This design was run with a modified .lib file in place of the original IHP SG13G2 PDK's. Gate delays, capacitances and power were changed (see the excerpt below), so these are not the results of the original IHP SG13G2. The PDK's .lef, .gds and wire RC files are unchanged.

**src/rtl/regfile_wb.sv**
```systemverilog
// -----------------------------------------------------------------------------
// regfile_wb
// Integer register file with a writeback scoreboard. Two combinational read
// ports feed the ALU operands. Issue marks the destination register busy, and
// the matching ALU writeback commits the data and clears the busy bit. Busy
// flags on the read side and a WAW stall on the issue side let the issue logic
// hold back on hazards.
//
// Ports:
//   clk, rst                     core clock; asynchronous active-high reset
//   i_rf_rs1_idx / i_rf_rs2_idx  read indices
//   o_rf_rs1 / o_rf_rs2          read data (x0 always reads 0)
//   o_rs1_busy / o_rs2_busy      the register read has an outstanding writer
//   i_iss_vld, i_iss_rd_idx,     issue of an instruction and its destination
//   i_iss_rd_wen
//   o_iss_stall                  WAW: the issued rd is already busy
//   i_wb_wdat, i_wb_rd_idx,      ALU writeback triple
//   i_wb_rd_wen
//   o_wb_err                     sticky: a writeback hit a non-busy register
//
// Optional feature (macro RF_BYPASS_EN): same-cycle writeback forwarding onto
// both read ports. Busy is masked for a register being written back, and the
// WAW stall is masked as well. Without the macro, reads return the stored value
// and a consumer sees the new data one cycle after the writeback.
// -----------------------------------------------------------------------------
module regfile_wb #(
  parameter int XLEN = 32,
  parameter int NREG = 32,
  parameter int AW   = 5
) (
  input  logic            clk,
  input  logic            rst,
  input  logic [AW-1:0]   i_rf_rs1_idx,
  input  logic [AW-1:0]   i_rf_rs2_idx,
  output logic [XLEN-1:0] o_rf_rs1,
  output logic [XLEN-1:0] o_rf_rs2,
  output logic            o_rs1_busy,
  output logic            o_rs2_busy,
  input  logic            i_iss_vld,
  input  logic [AW-1:0]   i_iss_rd_idx,
  input  logic            i_iss_rd_wen,
  output logic            o_iss_stall,
  input  logic [XLEN-1:0] i_wb_wdat,
  input  logic [AW-1:0]   i_wb_rd_idx,
  input  logic            i_wb_rd_wen,
  output logic            o_wb_err
);

  // Entry 0 is reset and never written, so it stays constant zero and
  // synthesis removes it. Reads of x0 are still forced to zero below.
  logic [XLEN-1:0] r_regs [NREG];
  logic [NREG-1:0] r_busy;
  logic            r_wb_err;

  logic            w_wb_hit;
  logic            w_rs1_byp;
  logic            w_rs2_byp;
  logic            w_iss_byp;
  logic            w_iss_stall;
  logic            w_iss_fire;
  logic [NREG-1:0] w_busy_nxt;

  // A writeback to x0 is a no-op: no data, no busy clear, no error.
  assign w_wb_hit = i_wb_rd_wen && (i_wb_rd_idx != '0);

`ifdef RF_BYPASS_EN
  assign w_rs1_byp = w_wb_hit && (i_wb_rd_idx == i_rf_rs1_idx);
  assign w_rs2_byp = w_wb_hit && (i_wb_rd_idx == i_rf_rs2_idx);
  assign w_iss_byp = w_wb_hit && (i_wb_rd_idx == i_iss_rd_idx);
`else
  assign w_rs1_byp = 1'b0;
  assign w_rs2_byp = 1'b0;
  assign w_iss_byp = 1'b0;
`endif

  // Read ports. The busy bit of x0 is never set, so it needs no masking.
  assign o_rf_rs1   = w_rs1_byp ? i_wb_wdat
                    : (i_rf_rs1_idx == '0) ? '0 : r_regs[i_rf_rs1_idx];
  assign o_rf_rs2   = w_rs2_byp ? i_wb_wdat
                    : (i_rf_rs2_idx == '0) ? '0 : r_regs[i_rf_rs2_idx];
  assign o_rs1_busy = r_busy[i_rf_rs1_idx] && !w_rs1_byp;
  assign o_rs2_busy = r_busy[i_rf_rs2_idx] && !w_rs2_byp;

  // The stall looks at the pre-edge busy state. It is masked only when the
  // bypass clears the same rd this cycle.
  assign w_iss_stall = i_iss_vld && i_iss_rd_wen && r_busy[i_iss_rd_idx] && !w_iss_byp;
  assign w_iss_fire  = i_iss_vld && i_iss_rd_wen && (i_iss_rd_idx != '0) && !w_iss_stall;
  assign o_iss_stall = w_iss_stall;
  assign o_wb_err    = r_wb_err;

  // Clear first and set second, so a set and a clear of the same index in
  // one cycle leave the bit set.
  always_comb begin
    // NOTE: assign the default before any conditional update so that no path
    // leaves the signal unassigned and infers a latch.
    w_busy_nxt = r_busy;
    if (w_wb_hit)   w_busy_nxt[i_wb_rd_idx]  = 1'b0;
    if (w_iss_fire) w_busy_nxt[i_iss_rd_idx] = 1'b1;
    w_busy_nxt[0] = 1'b0;
  end

  always_ff @(posedge clk or posedge rst) begin
    if (rst) begin
      // NOTE: the array is cleared explicitly because the architecture needs
      // every register to read zero after reset. This costs a reset on each
      // flop, so it is not something to copy into RAM-style storage.
      for (int i = 0; i < NREG; i++) r_regs[i] <= '0;
      r_busy   <= '0;
      r_wb_err <= 1'b0;
    end else begin
      if (w_wb_hit) r_regs[i_wb_rd_idx] <= i_wb_wdat;
      r_busy <= w_busy_nxt;
      if (w_wb_hit && !r_busy[i_wb_rd_idx]) r_wb_err <= 1'b1;
    end
  end

endmodule

```
**config.mk**
```make
export PLATFORM = ihp-sg13g2
export DESIGN_NAME = regfile_wb
export DESIGN_NICKNAME = d
export VERILOG_FILES = /design/src/rtl/regfile_wb.sv
export SDC_FILE = /design/constraint.sdc
export NUM_CORES = 2
export LEC_CHECK = 0
export ABC_AREA = 1
export BUFFER_PORTS_ARGS = -buffer_cell sg13g2_buf_2
export CAP_MARGIN = 20
export CELL_PAD_IN_SITES_DETAIL_PLACEMENT = 1
export CELL_PAD_IN_SITES_GLOBAL_PLACEMENT = 2
export CORE_UTILIZATION = 30
export CTS_BUF_LIST = sg13g2_buf_4 sg13g2_buf_8 sg13g2_buf_16
export DETAILED_ROUTE_END_ITERATION = 10
export GPL_TIMING_DRIVEN = 0
export LIB_FILES = /design/modified/sg13g2_stdcell_typ_1p20V_25C.lib
export PLACE_DENSITY_LB_ADDON = 0.1
export SYNTH_ARGS = -nofsm -noshare
export SYNTH_HDL_FRONTEND = slang
export SYNTH_SLANG_ARGS = --single-unit
```
**constraint.sdc**
```tcl
create_clock -name clk -period 33.2 [get_ports clk]
set_clock_uncertainty 0.2 [all_clocks]
set_input_delay 8.3 -clock clk [delete_from_list [all_inputs] [get_ports clk]]
set_output_delay 8.3 -clock clk [all_outputs]
set_load 0.01 [all_outputs]
```
**ihp-sg13g2_excerpts/config.mk**
```make
# Excerpt of ihp-sg13g2/config.mk
# The design's config.mk overrides what is set with ?=.
export DONT_USE_CELLS += \
sg13g2_lgcp_1 \
sg13g2_sighold \
sg13g2_slgcp_1 \
sg13g2_dfrbp_2
export MIN_ROUTING_LAYER    ?= Metal2
export MAX_ROUTING_LAYER    ?= Metal5
```
**ihp-sg13g2_excerpts/tech.lef**
```lef
# Excerpt of ihp-sg13g2/lef/sg13g2_tech.lef
LAYER Metal1
  TYPE ROUTING ;
  DIRECTION HORIZONTAL ;
  PITCH 0.42 ;
  WIDTH 0.16 ;
END Metal1
LAYER Metal2
  TYPE ROUTING ;
  DIRECTION VERTICAL ;
  PITCH 0.48 ;
  WIDTH 0.20 ;
END Metal2
LAYER Metal3
  TYPE ROUTING ;
  DIRECTION HORIZONTAL ;
  PITCH 0.42 ;
  WIDTH 0.20 ;
END Metal3
LAYER Metal4
  TYPE ROUTING ;
  DIRECTION VERTICAL ;
  PITCH 0.48 ;
  WIDTH 0.20 ;
END Metal4
LAYER Metal5
  TYPE ROUTING ;
  DIRECTION HORIZONTAL ;
  PITCH 0.42 ;
  WIDTH 0.20 ;
END Metal5
# Excerpt of ihp-sg13g2/lef/sg13g2_stdcell.lef
SITE CoreSite
  CLASS CORE ;
  SIZE 0.48 BY 3.78 ;
END CoreSite
```
**ihp-sg13g2_excerpts/setRC.tcl**
```tcl
# Excerpt of ihp-sg13g2/setRC.tcl
# kohm/um and pF/um, for estimates until the routed wires are extracted.
set_layer_rc -layer Metal2 -resistance 2.53519E-03 -capacitance 1.69121E-04
set_layer_rc -layer Metal3 -resistance 1.54329E-03 -capacitance 1.82832E-04
set_layer_rc -layer Metal4 -resistance 6.31424E-04 -capacitance 1.66454E-04
set_layer_rc -layer Metal5 -resistance 6.84051E-04 -capacitance 8.57431E-05
set_wire_rc -signal -resistance 2.07259E-03 -capacitance 1.73072E-04
set_wire_rc -clock -resistance 2.48603E-03 -capacitance 1.44812E-04
```
**ihp-sg13g2_excerpts/modified/cells.lib**
```liberty
/* modified .lib (not the original values) */
/* Excerpt of the modified library that the flow read. It holds, for a selection of cell families,
   the type with the most total area after synthesis. It also covers part of the worst setup path
   after layout. Some of that path's arcs have their delay table, with only the index points near
   the path's slews and loads. Where several tables fit an arc's edges, the slowest sets its delay;
   tables that set no delay on this path are left out. The other tables are samples, cut to their
   first index points. Other cells, attributes and tables are omitted. */
/* /design/modified/sg13g2_stdcell_typ_1p20V_25C.lib (modified) */
library (sg13g2_stdcell_typ_1p20V_25C) {
  delay_model : table_lookup;
  capacitive_load_unit (1,pf);
  leakage_power_unit : "1pW";
  time_unit : "1ns";
  voltage_unit : "1V";
  nom_voltage : 1.2;
  power_lut_template (POWER_7x7ds1) {
    variable_1 : input_transition_time;
    variable_2 : total_output_net_capacitance;
  }
  lu_table_template (TIMING_DELAY_7x7ds1) {
    variable_1 : input_net_transition;
    variable_2 : total_output_net_capacitance;
  }
  power_lut_template (passive_POWER_7x1ds1) {
    variable_1 : input_transition_time;
  }
  cell (sg13g2_a21oi_1) {
    area : 9.072;
    cell_leakage_power : 65.2519;
    pin (Y) {
      direction : "output";
      function : "!((A1*A2)+B1)";
      internal_power () {
        related_pin : "B1";
        rise_power (POWER_7x7ds1) {
          index_1 ("0.0186, 0.0966");
          index_2 ("0.001, 0.0234, 0.039");
          values ( \
            "0.00255754, 0.00306783, 0.00302076", \
            "0.00248975, 0.00278401, 0.00283879" \
          );
        }
      }
    }
    pin (A1) {
      direction : "input";
      capacitance : 0.00283308;
      rise_capacitance : 0.00280676;
      fall_capacitance : 0.0028594;
    }
    pin (A2) {
      direction : "input";
      capacitance : 0.00286652;
      rise_capacitance : 0.00291007;
      fall_capacitance : 0.00282297;
    }
    pin (B1) {
      direction : "input";
      capacitance : 0.00270559;
      rise_capacitance : 0.00277187;
      fall_capacitance : 0.00263932;
    }
  }
  cell (sg13g2_a221oi_1) {
    area : 14.5152;
    pin (Y) {
      direction : "output";
      function : "!((A1*A2)+(B1*B2)+C1)";
      timing () {
        related_pin : "C1";
        timing_sense : negative_unate;
        timing_type : combinational;
        when : "(!A1 * !A2 * B1 * !B2)";
        cell_fall (TIMING_DELAY_7x7ds1) {
          index_1 ("0.174, 0.3294, 0.6408, 1.263");
          index_2 ("0.001, 0.0234");
          values ( \
            "0.0408276, 0.101342", \
            "0.0521827, 0.135171", \
            "0.0670106, 0.184528", \
            "0.0846726, 0.252715" \
          );
        }
      }
    }
    pin (A1) {
      direction : "input";
      capacitance : 0.00278856;
      rise_capacitance : 0.00276477;
      fall_capacitance : 0.00281234;
    }
    pin (A2) {
      direction : "input";
      capacitance : 0.00282232;
      rise_capacitance : 0.00286771;
      fall_capacitance : 0.00277694;
    }
    pin (B1) {
      direction : "input";
      capacitance : 0.00274906;
      rise_capacitance : 0.00274124;
      fall_capacitance : 0.00275688;
    }
    pin (B2) {
      direction : "input";
      capacitance : 0.00283935;
      rise_capacitance : 0.00290013;
      fall_capacitance : 0.00277858;
    }
    pin (C1) {
      direction : "input";
      capacitance : 0.00268455;
      rise_capacitance : 0.00275737;
      fall_capacitance : 0.00261172;
    }
  }
  cell (sg13g2_and2_1) {
    area : 9.072;
    cell_leakage_power : 107.336;
    pin (X) {
      direction : "output";
      function : "(A*B)";
      timing () {
        related_pin : "A";
        timing_sense : positive_unate;
        timing_type : combinational;
        cell_rise (TIMING_DELAY_7x7ds1) {
          index_1 ("0.0186, 0.0966");
          index_2 ("0.001, 0.0234");
          values ( \
            "0.0318228, 0.0648394", \
            "0.0472739, 0.0807576" \
          );
        }
      }
    }
    pin (A) {
      direction : "input";
      capacitance : 0.00251713;
      rise_capacitance : 0.00251893;
      fall_capacitance : 0.00251533;
    }
    pin (B) {
      direction : "input";
      capacitance : 0.00251076;
      rise_capacitance : 0.0025636;
      fall_capacitance : 0.00245791;
    }
  }
  cell (sg13g2_buf_1) {
    area : 7.2576;
    pin (X) {
      direction : "output";
      function : "A";
      timing () {
        related_pin : "A";
        timing_sense : positive_unate;
        timing_type : combinational;
        cell_rise (TIMING_DELAY_7x7ds1) {
          index_1 ("0.0186, 0.0966");
          index_2 ("0.0234, 0.039, 0.0648, 0.108, 0.18, 0.3");
          values ( \
            "0.0910989, 0.125524, 0.182347, 0.277266, 0.435462, 0.698889", \
            "0.11789, 0.152371, 0.209105, 0.304169, 0.462289, 0.725971" \
          );
        }
      }
    }
    pin (A) {
      direction : "input";
      capacitance : 0.00224076;
      rise_capacitance : 0.0022698;
      fall_capacitance : 0.00221171;
    }
  }
  cell (sg13g2_buf_2) {
    area : 9.072;
    pin (X) {
      direction : "output";
      function : "A";
      timing () {
        related_pin : "A";
        timing_sense : positive_unate;
        timing_type : combinational;
        cell_rise (TIMING_DELAY_7x7ds1) {
          index_1 ("0.0966, 0.174, 0.3294");
          index_2 ("0.001, 0.0468");
          values ( \
            "0.0738716, 0.130131", \
            "0.0930091, 0.150439", \
            "0.120706, 0.181476" \
          );
        }
      }
    }
    pin (A) {
      direction : "input";
      capacitance : 0.00259307;
      rise_capacitance : 0.00263637;
      fall_capacitance : 0.00254976;
    }
  }
  cell (sg13g2_buf_4) {
    area : 14.5152;
    pin (X) {
      direction : "output";
      function : "A";
      timing () {
        related_pin : "A";
        timing_sense : positive_unate;
        timing_type : combinational;
        cell_rise (TIMING_DELAY_7x7ds1) {
          index_1 ("0.174, 0.3294, 0.6408");
          index_2 ("0.001, 0.0936");
          values ( \
            "0.112235, 0.174854", \
            "0.146953, 0.213811", \
            "0.197814, 0.271457" \
          );
        }
      }
    }
    pin (A) {
      direction : "input";
      capacitance : 0.00366513;
      rise_capacitance : 0.00382061;
      fall_capacitance : 0.00350966;
    }
  }
  cell (sg13g2_buf_8) {
    area : 23.5872;
    cell_leakage_power : 768.886;
    pin (X) {
      direction : "output";
      function : "A";
      timing () {
        related_pin : "A";
        timing_sense : positive_unate;
        timing_type : combinational;
        cell_rise (TIMING_DELAY_7x7ds1) {
          index_1 ("0.0186, 0.0966, 0.174, 0.3294, 0.6408");
          index_2 ("0.001, 0.1872, 0.312");
          values ( \
            "0.0441376, 0.101682, 0.136337", \
            "0.074006, 0.132479, 0.167016", \
            "0.093438, 0.153462, 0.187925", \
            "0.121537, 0.185087, 0.219271", \
            "0.160278, 0.231378, 0.265006" \
          );
        }
      }
    }
    pin (A) {
      direction : "input";
      capacitance : 0.00848012;
      rise_capacitance : 0.00862176;
      fall_capacitance : 0.00833849;
    }
  }
  cell (sg13g2_dfrbpq_1) {
    area : 48.9888;
    cell_leakage_power : 296.099;
    pin (Q) {
      direction : "output";
      function : "IQ";
      timing () {
        related_pin : "CLK";
        timing_sense : non_unate;
        timing_type : rising_edge;
        cell_rise (TIMING_DELAY_7x7ds1) {
          index_1 ("0.0186, 0.0966");
          index_2 ("0.001, 0.0234");
          values ( \
            "0.128176, 0.181676", \
            "0.158984, 0.212956" \
          );
        }
      }
    }
    pin (CLK) {
      direction : "input";
      capacitance : 0.00213265;
      rise_capacitance : 0.0022864;
      fall_capacitance : 0.00195328;
      internal_power () {
        rise_power (passive_POWER_7x1ds1) {
          index_1 ("0.0186, 0.0966, 0.174");
          values ( \
            "0.0123724, 0.0119398, 0.0119693" \
          );
        }
      }
    }
    pin (D) {
      direction : "input";
      capacitance : 0.00109311;
      rise_capacitance : 0.00108534;
      fall_capacitance : 0.00110088;
    }
    pin (RESET_B) {
      direction : "input";
      capacitance : 0.00391673;
      rise_capacitance : 0.00392437;
      fall_capacitance : 0.00391035;
    }
    ff (IQ,IQN) {
      clear : "RESET_B'";
      clocked_on : "CLK";
      next_state : "D";
    }
  }
  cell (sg13g2_inv_1) {
    area : 5.4432;
    cell_leakage_power : 64.2633;
    pin (Y) {
      direction : "output";
      function : "!(A)";
      timing () {
        related_pin : "A";
        timing_sense : negative_unate;
        timing_type : combinational;
        cell_rise (TIMING_DELAY_7x7ds1) {
          index_1 ("0.0186, 0.0966, 0.174");
          index_2 ("0.001, 0.0234, 0.039");
          values ( \
            "0.0154235, 0.0636727, 0.0961028", \
            "0.0298751, 0.0955342, 0.129256", \
            "0.0370945, 0.120773, 0.158428" \
          );
        }
      }
    }
    pin (A) {
      direction : "input";
      capacitance : 0.00286745;
      rise_capacitance : 0.0029192;
      fall_capacitance : 0.00281571;
    }
  }
  cell (sg13g2_mux2_1) {
    area : 18.144;
    cell_leakage_power : 241.412;
    pin (X) {
      direction : "output";
      function : "(!S*A0)+(S*A1)";
      timing () {
        related_pin : "A0";
        timing_sense : positive_unate;
        timing_type : combinational;
        cell_rise (TIMING_DELAY_7x7ds1) {
          index_1 ("0.0186, 0.0966");
          index_2 ("0.001, 0.0234");
          values ( \
            "0.0427694, 0.0810001", \
            "0.0619949, 0.100406" \
          );
        }
      }
    }
    pin (A0) {
      direction : "input";
      capacitance : 0.00244688;
      rise_capacitance : 0.00248425;
      fall_capacitance : 0.00240951;
    }
    pin (A1) {
      direction : "input";
      capacitance : 0.00253846;
      rise_capacitance : 0.00257567;
      fall_capacitance : 0.00250124;
    }
    pin (S) {
      direction : "input";
      capacitance : 0.00444427;
      rise_capacitance : 0.004485;
      fall_capacitance : 0.00440355;
    }
  }
  cell (sg13g2_nand2_1) {
    area : 7.2576;
    cell_leakage_power : 65.8089;
    pin (Y) {
      direction : "output";
      function : "!(A*B)";
      timing () {
        related_pin : "A";
        timing_sense : negative_unate;
        timing_type : combinational;
        cell_rise (TIMING_DELAY_7x7ds1) {
          index_1 ("0.0186, 0.0966");
          index_2 ("0.001, 0.0234");
          values ( \
            "0.020219, 0.0773057", \
            "0.038898, 0.115267" \
          );
        }
      }
    }
    pin (A) {
      direction : "input";
      capacitance : 0.00285707;
      rise_capacitance : 0.00289836;
      fall_capacitance : 0.00281578;
    }
    pin (B) {
      direction : "input";
      capacitance : 0.00294834;
      rise_capacitance : 0.00306507;
      fall_capacitance : 0.0028316;
    }
  }
  cell (sg13g2_nor2_1) {
    area : 7.2576;
    cell_leakage_power : 53.071;
    pin (Y) {
      direction : "output";
      function : "!(A+B)";
      internal_power () {
        related_pin : "B";
        rise_power (POWER_7x7ds1) {
          index_1 ("0.0186, 0.0966, 0.174");
          index_2 ("0.001, 0.0234, 0.039");
          values ( \
            "0.00197527, 0.00234472, 0.00234694", \
            "0.0019015, 0.00212074, 0.00215215", \
            "0.00203776, 0.00210118, 0.00211801" \
          );
        }
      }
    }
    pin (A) {
      direction : "input";
      capacitance : 0.00237173;
      rise_capacitance : 0.0023495;
      fall_capacitance : 0.00239396;
    }
    pin (B) {
      direction : "input";
      capacitance : 0.00227687;
      rise_capacitance : 0.00233436;
      fall_capacitance : 0.00221937;
    }
  }
  cell (sg13g2_nor3_1) {
    area : 9.072;
    pin (Y) {
      direction : "output";
      function : "!(A+B+C)";
      timing () {
        related_pin : "B";
        timing_sense : negative_unate;
        timing_type : combinational;
        cell_rise (TIMING_DELAY_7x7ds1) {
          index_1 ("0.0186, 0.0966");
          index_2 ("0.0234, 0.039");
          values ( \
            "0.148591, 0.223811", \
            "0.164392, 0.239814" \
          );
        }
      }
      timing () {
        related_pin : "C";
        timing_sense : negative_unate;
        timing_type : combinational;
        cell_fall (TIMING_DELAY_7x7ds1) {
          index_1 ("0.0966, 0.174, 0.3294");
          index_2 ("0.001, 0.0234");
          values ( \
            "0.0260829, 0.0656937", \
            "0.0328957, 0.0845829", \
            "0.0413591, 0.112695" \
          );
        }
      }
    }
    pin (A) {
      direction : "input";
      capacitance : 0.00234856;
      rise_capacitance : 0.0023167;
      fall_capacitance : 0.00238042;
    }
    pin (B) {
      direction : "input";
      capacitance : 0.00235736;
      rise_capacitance : 0.00234987;
      fall_capacitance : 0.00236487;
    }
    pin (C) {
      direction : "input";
      capacitance : 0.00226103;
      rise_capacitance : 0.00232142;
      fall_capacitance : 0.00220065;
    }
  }
  cell (sg13g2_o21ai_1) {
    area : 9.072;
    cell_leakage_power : 113.976;
    pin (Y) {
      direction : "output";
      function : "!((A1+A2)*B1)";
      timing () {
        related_pin : "A1";
        timing_sense : negative_unate;
        timing_type : combinational;
        cell_rise (TIMING_DELAY_7x7ds1) {
          index_1 ("0.0186, 0.0966");
          index_2 ("0.001, 0.0234");
          values ( \
            "0.0441154, 0.147594", \
            "0.0629299, 0.168981" \
          );
        }
      }
    }
    pin (A1) {
      direction : "input";
      capacitance : 0.00269724;
      rise_capacitance : 0.00277134;
      fall_capacitance : 0.00262314;
    }
    pin (A2) {
      direction : "input";
      capacitance : 0.00267248;
      rise_capacitance : 0.00282203;
      fall_capacitance : 0.00252293;
    }
    pin (B1) {
      direction : "input";
      capacitance : 0.0025677;
      rise_capacitance : 0.0026397;
      fall_capacitance : 0.00249571;
    }
  }
  cell (sg13g2_or2_1) {
    area : 9.072;
    cell_leakage_power : 68.937;
    pin (X) {
      direction : "output";
      function : "(A+B)";
      timing () {
        related_pin : "A";
        timing_sense : positive_unate;
        timing_type : combinational;
        cell_rise (TIMING_DELAY_7x7ds1) {
          index_1 ("0.0186, 0.0966, 0.174");
          index_2 ("0.001, 0.0234, 0.039");
          values ( \
            "0.0276197, 0.0599471, 0.0812293", \
            "0.0458299, 0.0784137, 0.0997219", \
            "0.0575735, 0.0905834, 0.111871" \
          );
        }
      }
    }
    pin (A) {
      direction : "input";
      capacitance : 0.00207375;
      rise_capacitance : 0.00206581;
      fall_capacitance : 0.00208168;
    }
    pin (B) {
      direction : "input";
      capacitance : 0.00192958;
      rise_capacitance : 0.00197313;
      fall_capacitance : 0.00188603;
    }
  }
}
```
(results with the modified .lib)
# The excerpt's cells in the synthesized netlist
[synth_cells_by_type]
columns = ["cell", "count", "total_area_um2"]
rows = [
  ["dfrbpq_1", 1024, 50164.5],
  ["nor2_1", 2346, 17026.3],
  ["a21oi_1", 1141, 10351.2],
  ["buf_8", 370, 8727.3],
  ["nor3_1", 903, 8192.0],
  ["a221oi_1", 243, 3527.2],
  ["buf_4", 128, 1857.9],
  ["inv_1", 323, 1758.2],
  ["o21ai_1", 187, 1696.5],
  ["nand2_1", 218, 1582.2],
  ["buf_2", 127, 1152.1],
  ["buf_1", 117, 849.1],
  ["and2_1", 81, 734.8],
  ["mux2_1", 33, 598.8],
  ["or2_1", 1, 9.1],
  ["other types (17)", 509, 6172.9],
  ["all cells", 7751, 114400.1],
]

# Worst setup path after layout, arc by arc
# With extracted wires. A load is pins plus wire; the timer also models wire resistance, so a delay can differ from the table's value at that load.
[layout_path_start]
path_type = "input -> output"
input_arrival_ns = 8.3000
[layout_path_arcs]
columns = ["cell", "arc", "edges", "wire_delay_in_ns", "input_slew_ns", "fanout", "load_cap_pF", "cell_delay_ns", "out_arrival_ns"]
rows = [
  ["buf_8", "A->X", "rise->rise", 0.0001, 0.0003, 4, 0.0531, 0.0524, 8.3525],
  ["buf_8", "A->X", "rise->rise", 0.0021, 0.0299, 2, 0.0758, 0.0688, 8.4234],
  ["buf_1", "A->X", "rise->rise", 0.0005, 0.0396, 8, 0.1500, 0.3717, 8.7956],
  ["buf_8", "A->X", "rise->rise", 0.0058, 0.4804, 3, 0.0300, 0.1506, 8.9520],
  ["buf_1", "A->X", "rise->rise", 0.0002, 0.0374, 8, 0.0534, 0.1631, 9.1153],
  ["buf_8", "A->X", "rise->rise", 0.0013, 0.1753, 3, 0.1177, 0.1288, 9.2454],
  ["buf_1", "A->X", "rise->rise", 0.0004, 0.0589, 8, 0.1740, 0.4178, 9.6637],
  ["buf_4", "A->X", "rise->rise", 0.0225, 0.5620, 3, 0.0897, 0.2501, 9.9363],
  ["buf_1", "A->X", "rise->rise", 0.0005, 0.0953, 8, 0.1816, 0.4594, 10.3962],
  ["a221oi_1", "C1->Y", "rise->fall", 0.0150, 0.5810, 1, 0.0067, 0.0922, 10.5035],
  ["nor3_1", "B->Y", "fall->rise", 0.0001, 0.0871, 1, 0.0384, 0.2340, 10.7376],
  ["nor3_1", "C->Y", "rise->fall", 0.0021, 0.2853, 1, 0.0187, 0.0907, 10.8304],
  ["nor2_1", "B->Y", "fall->rise", 0.0005, 0.0687, 1, 0.0345, 0.1396, 10.9704],
  ["buf_2", "A->X", "rise->rise", 0.0015, 0.1619, 1, 0.0178, 0.1108, 11.0827],
]
[layout_capture]
t_arrival_ns = 11.0831
required_time_ns = 24.7000
setup_slack_ns = 13.6169

(results with the modified .lib)
==> results.toml <==
[placement]
gp_congestion = 0.586
dpl.hpwl_mm = 631
portBuffers = 106
place_ws_ns = 13.74

[setup_path]
reg2reg_slack_ns = 31.95
worst_setup_path_start_kind = "input port"
reg2reg_depth = 12
reg2reg_to = "r_busy[7]"
r2r-start = "r_busy[14]"
critPathCaptureType = "primary output"
worst-path-max-fanout = 8
required_ns = 24.70
worstSetupPathType = "input port to primary output"
arrival_ns = 11.08

[pwr]
leakagePower_nw = 15800
ir_worst_vdd_mv = 0.794
p_per_area_nw_per_um2 = 32.6

[grt]
grt.overflow.total = 0
grt_pass1_vias = 67400
grt_first_pass_wirelength_mm = 921
grt_max_degree = 17
grt_usage_pct = 22.2
antenna_found_initial = 33

[synthesis]
synth_cell_types = 32
syn_inst = 7751
synth_area_per_cell_um2 = 14.8
ys_seq_area_share_pct = 43.9
synth_area_um2 = 114000
synth-seq-cells = 1024
ys.flop_type = "dfrbpq_1"
synth_fp_nets = 7808
ys_warn_count = 1

[sta]
slew_headroom_pct = 70.9
setup_slack_ns = 13.62
fmax_mhz = 51.1
tightest_slew_ns = 0.730
rsz0062_at_grt = "false"
finalMaxSlewViolations = 0
drv_fanout = 4
setup_viol = 0
final_min_period_over_clock_period_pct = 59.0
finalHoldViolCount = 0
period_needed_ns = 19.58
finalSetupTns_ns = 0

[layout]
layout-drive-gt1-share_pct = 12.6
layout_common_cells = "2,346 x nor2_1, 1,141 x a21oi_1, 1,024 x dfrbpq_1"
final_common_cell = "nor2_1"
area_delta_synth_final_pct = 13.5
final_nets = 8980

[hold_path]
hold_end = "r_regs[952]"
hold_path.class = "flop to flop"
min_path_cells = 2
hp-start = "r_regs[952]"

[clock_network]
clock-sinks = 1024
cts_tree = "done"
cts.htree.levels = 5
cts_hold_buf = 0
cts_root_buffer = "buf_16"
worstSkewPairLatency_ns = 0.35
cts_resized = 0
cts_buffers = 177
clkTransAtPathRegs_ns = 0.02
cts_max_path_buffers = 4
cts_setup_buffers = 0

[floorplanning]
initial_utilization_pct = 30.3
tap_cells = 0
fp.dieH_um = 653
io_pins = 125
die_w_um = 653
rows = 162
dieArea_um2 = 426000
core-area_um2 = 378000

[routing]
dr_wl_metal4_mm = 92.6
maxUsedRoutingLayer = "Metal5"
vias = 73000
vias_per_cell = 8.18
route.metal3.wl_mm = 355
drt-initial-drc-count = 9848
post_drt_wl_per_cell_um = 84.7
firstDrtPassIters = 5
drtAntennaViolNets = 0
drt_wl_total_mm = 756
wl_metal2_mm = 279
drcViolationCount = 0

[run_status]
status = "finished with violations"
violations = "fanout limit"

[flow_run]
max_cap_violations = 0
==> worst max-delay path, stage by stage <==
cell and delay (ns):
buf_8 0.05, buf_8 0.07, buf_1 0.37, buf_8 0.15
buf_1 0.16, buf_8 0.13, buf_1 0.42, buf_4 0.25
buf_1 0.46, a221oi_1 0.09, nor3_1 0.23, nor3_1 0.09
nor2_1 0.14, buf_2 0.11
==> area by class of cell <==
class,instances,area (um^2)
diodes,10,54.4
repair buffers,993,7400
multi-input cells,5580,48600
inverters,390,2370
plain buffers,757,13300
clock buffers,177,8030
flip-flops and latches,1024,50200
fillers,27100,248000
==> routing by layer <==
metal / global-route usage (%) / vias up
Metal1: - / 29300
Metal3: 38.5 / 6041
Metal5: 2.50 / -
Metal2: 41.9 / 36800
Metal4: 6.26 / 922
==> cells in the mapped netlist, types with 11 or more instances <==
cell | n | area (um^2)
a21oi_1 | 1141 | 10400
a21oi_2 | 14 | 203
a221oi_1 | 243 | 3530
a22oi_1 | 87 | 944
and2_1 | 81 | 735
buf_1 | 117 | 849
buf_16 | 15 | 680
buf_2 | 127 | 1150
buf_4 | 128 | 1860
buf_8 | 370 | 8730
dfrbpq_1 | 1024 | 50200
inv_1 | 323 | 1760
inv_2 | 50 | 363
inv_4 | 11 | 120
mux2_1 | 33 | 599
nand2_1 | 218 | 1580
nand2b_1 | 68 | 617
nor2_1 | 2346 | 17000
nor2_2 | 53 | 577
nor2b_1 | 47 | 426
nor2b_2 | 30 | 381
nor3_1 | 903 | 8190
nor4_1 | 84 | 914
nor4_2 | 30 | 653
o21ai_1 | 187 | 1700
==> registers in the layout, indices dropped and copies added, names as in the netlist <==
signal	flops
r_regs	992
r_busy	31
o_wb_err	1
==> power breakdown <==
group          internal (W)  switching [W]  total, W
sequential          0.00228       0.000167   0.00245
clock              0.000615       0.000432   0.00106
combinational      0.000238       0.000491  0.000730
==> cells by family after synthesis <==
| kind of cell | count (synthesis) | share of synthesized area, % |
|---|---|---|
| AO/OA/AOI/OAI | 1672 | 14.6 |
| buffers and inverters | 1147 | 13.7 |
| flip-flops | 1024 | 43.9 |
| multiplexers | 33 | 0.523 |
| AND/OR/NAND/NOR | 3875 | 27.3 |
==> worst max-delay path by stage <==
stage	startpoint	end	slack (ns)	cells past startpoint
3_5_place_dp	i_rf_rs2_idx[0]	o_rf_rs2[25]	13.74	14
6_report	i_rf_rs2_idx[0]	o_rf_rs2[25]	13.62	14
3_3_place_gp	rst	r_regs[53]	7.08	2
4_1_cts	i_rf_rs2_idx[0]	o_rf_rs2[25]	13.73	14
2_1_floorplan	rst	o_wb_err	14.90	1
5_1_grt	i_rf_rs2_idx[0]	o_rf_rs2[25]	13.59	14
==> stage by stage <==
stage	area [um^2]	utilization [%]	hold WS (ns)	std cells	total power [W]
2_1_floorplan	114000	-	0.000297	7751	0.00282
3_3_place_gp	115000	30.5	0.00680	7857	0.00320
3_5_place_dp	122000	32.2	0.00829	8744	0.00314
4_1_cts	130000	34.4	0.0138	8921	0.00415
5_1_grt	130000	34.4	0.0191	8924	0.00430
6_report	130000	34.4	0.0125	8931	0.00424
Note: power is estimated with default switching activity, not from simulation.
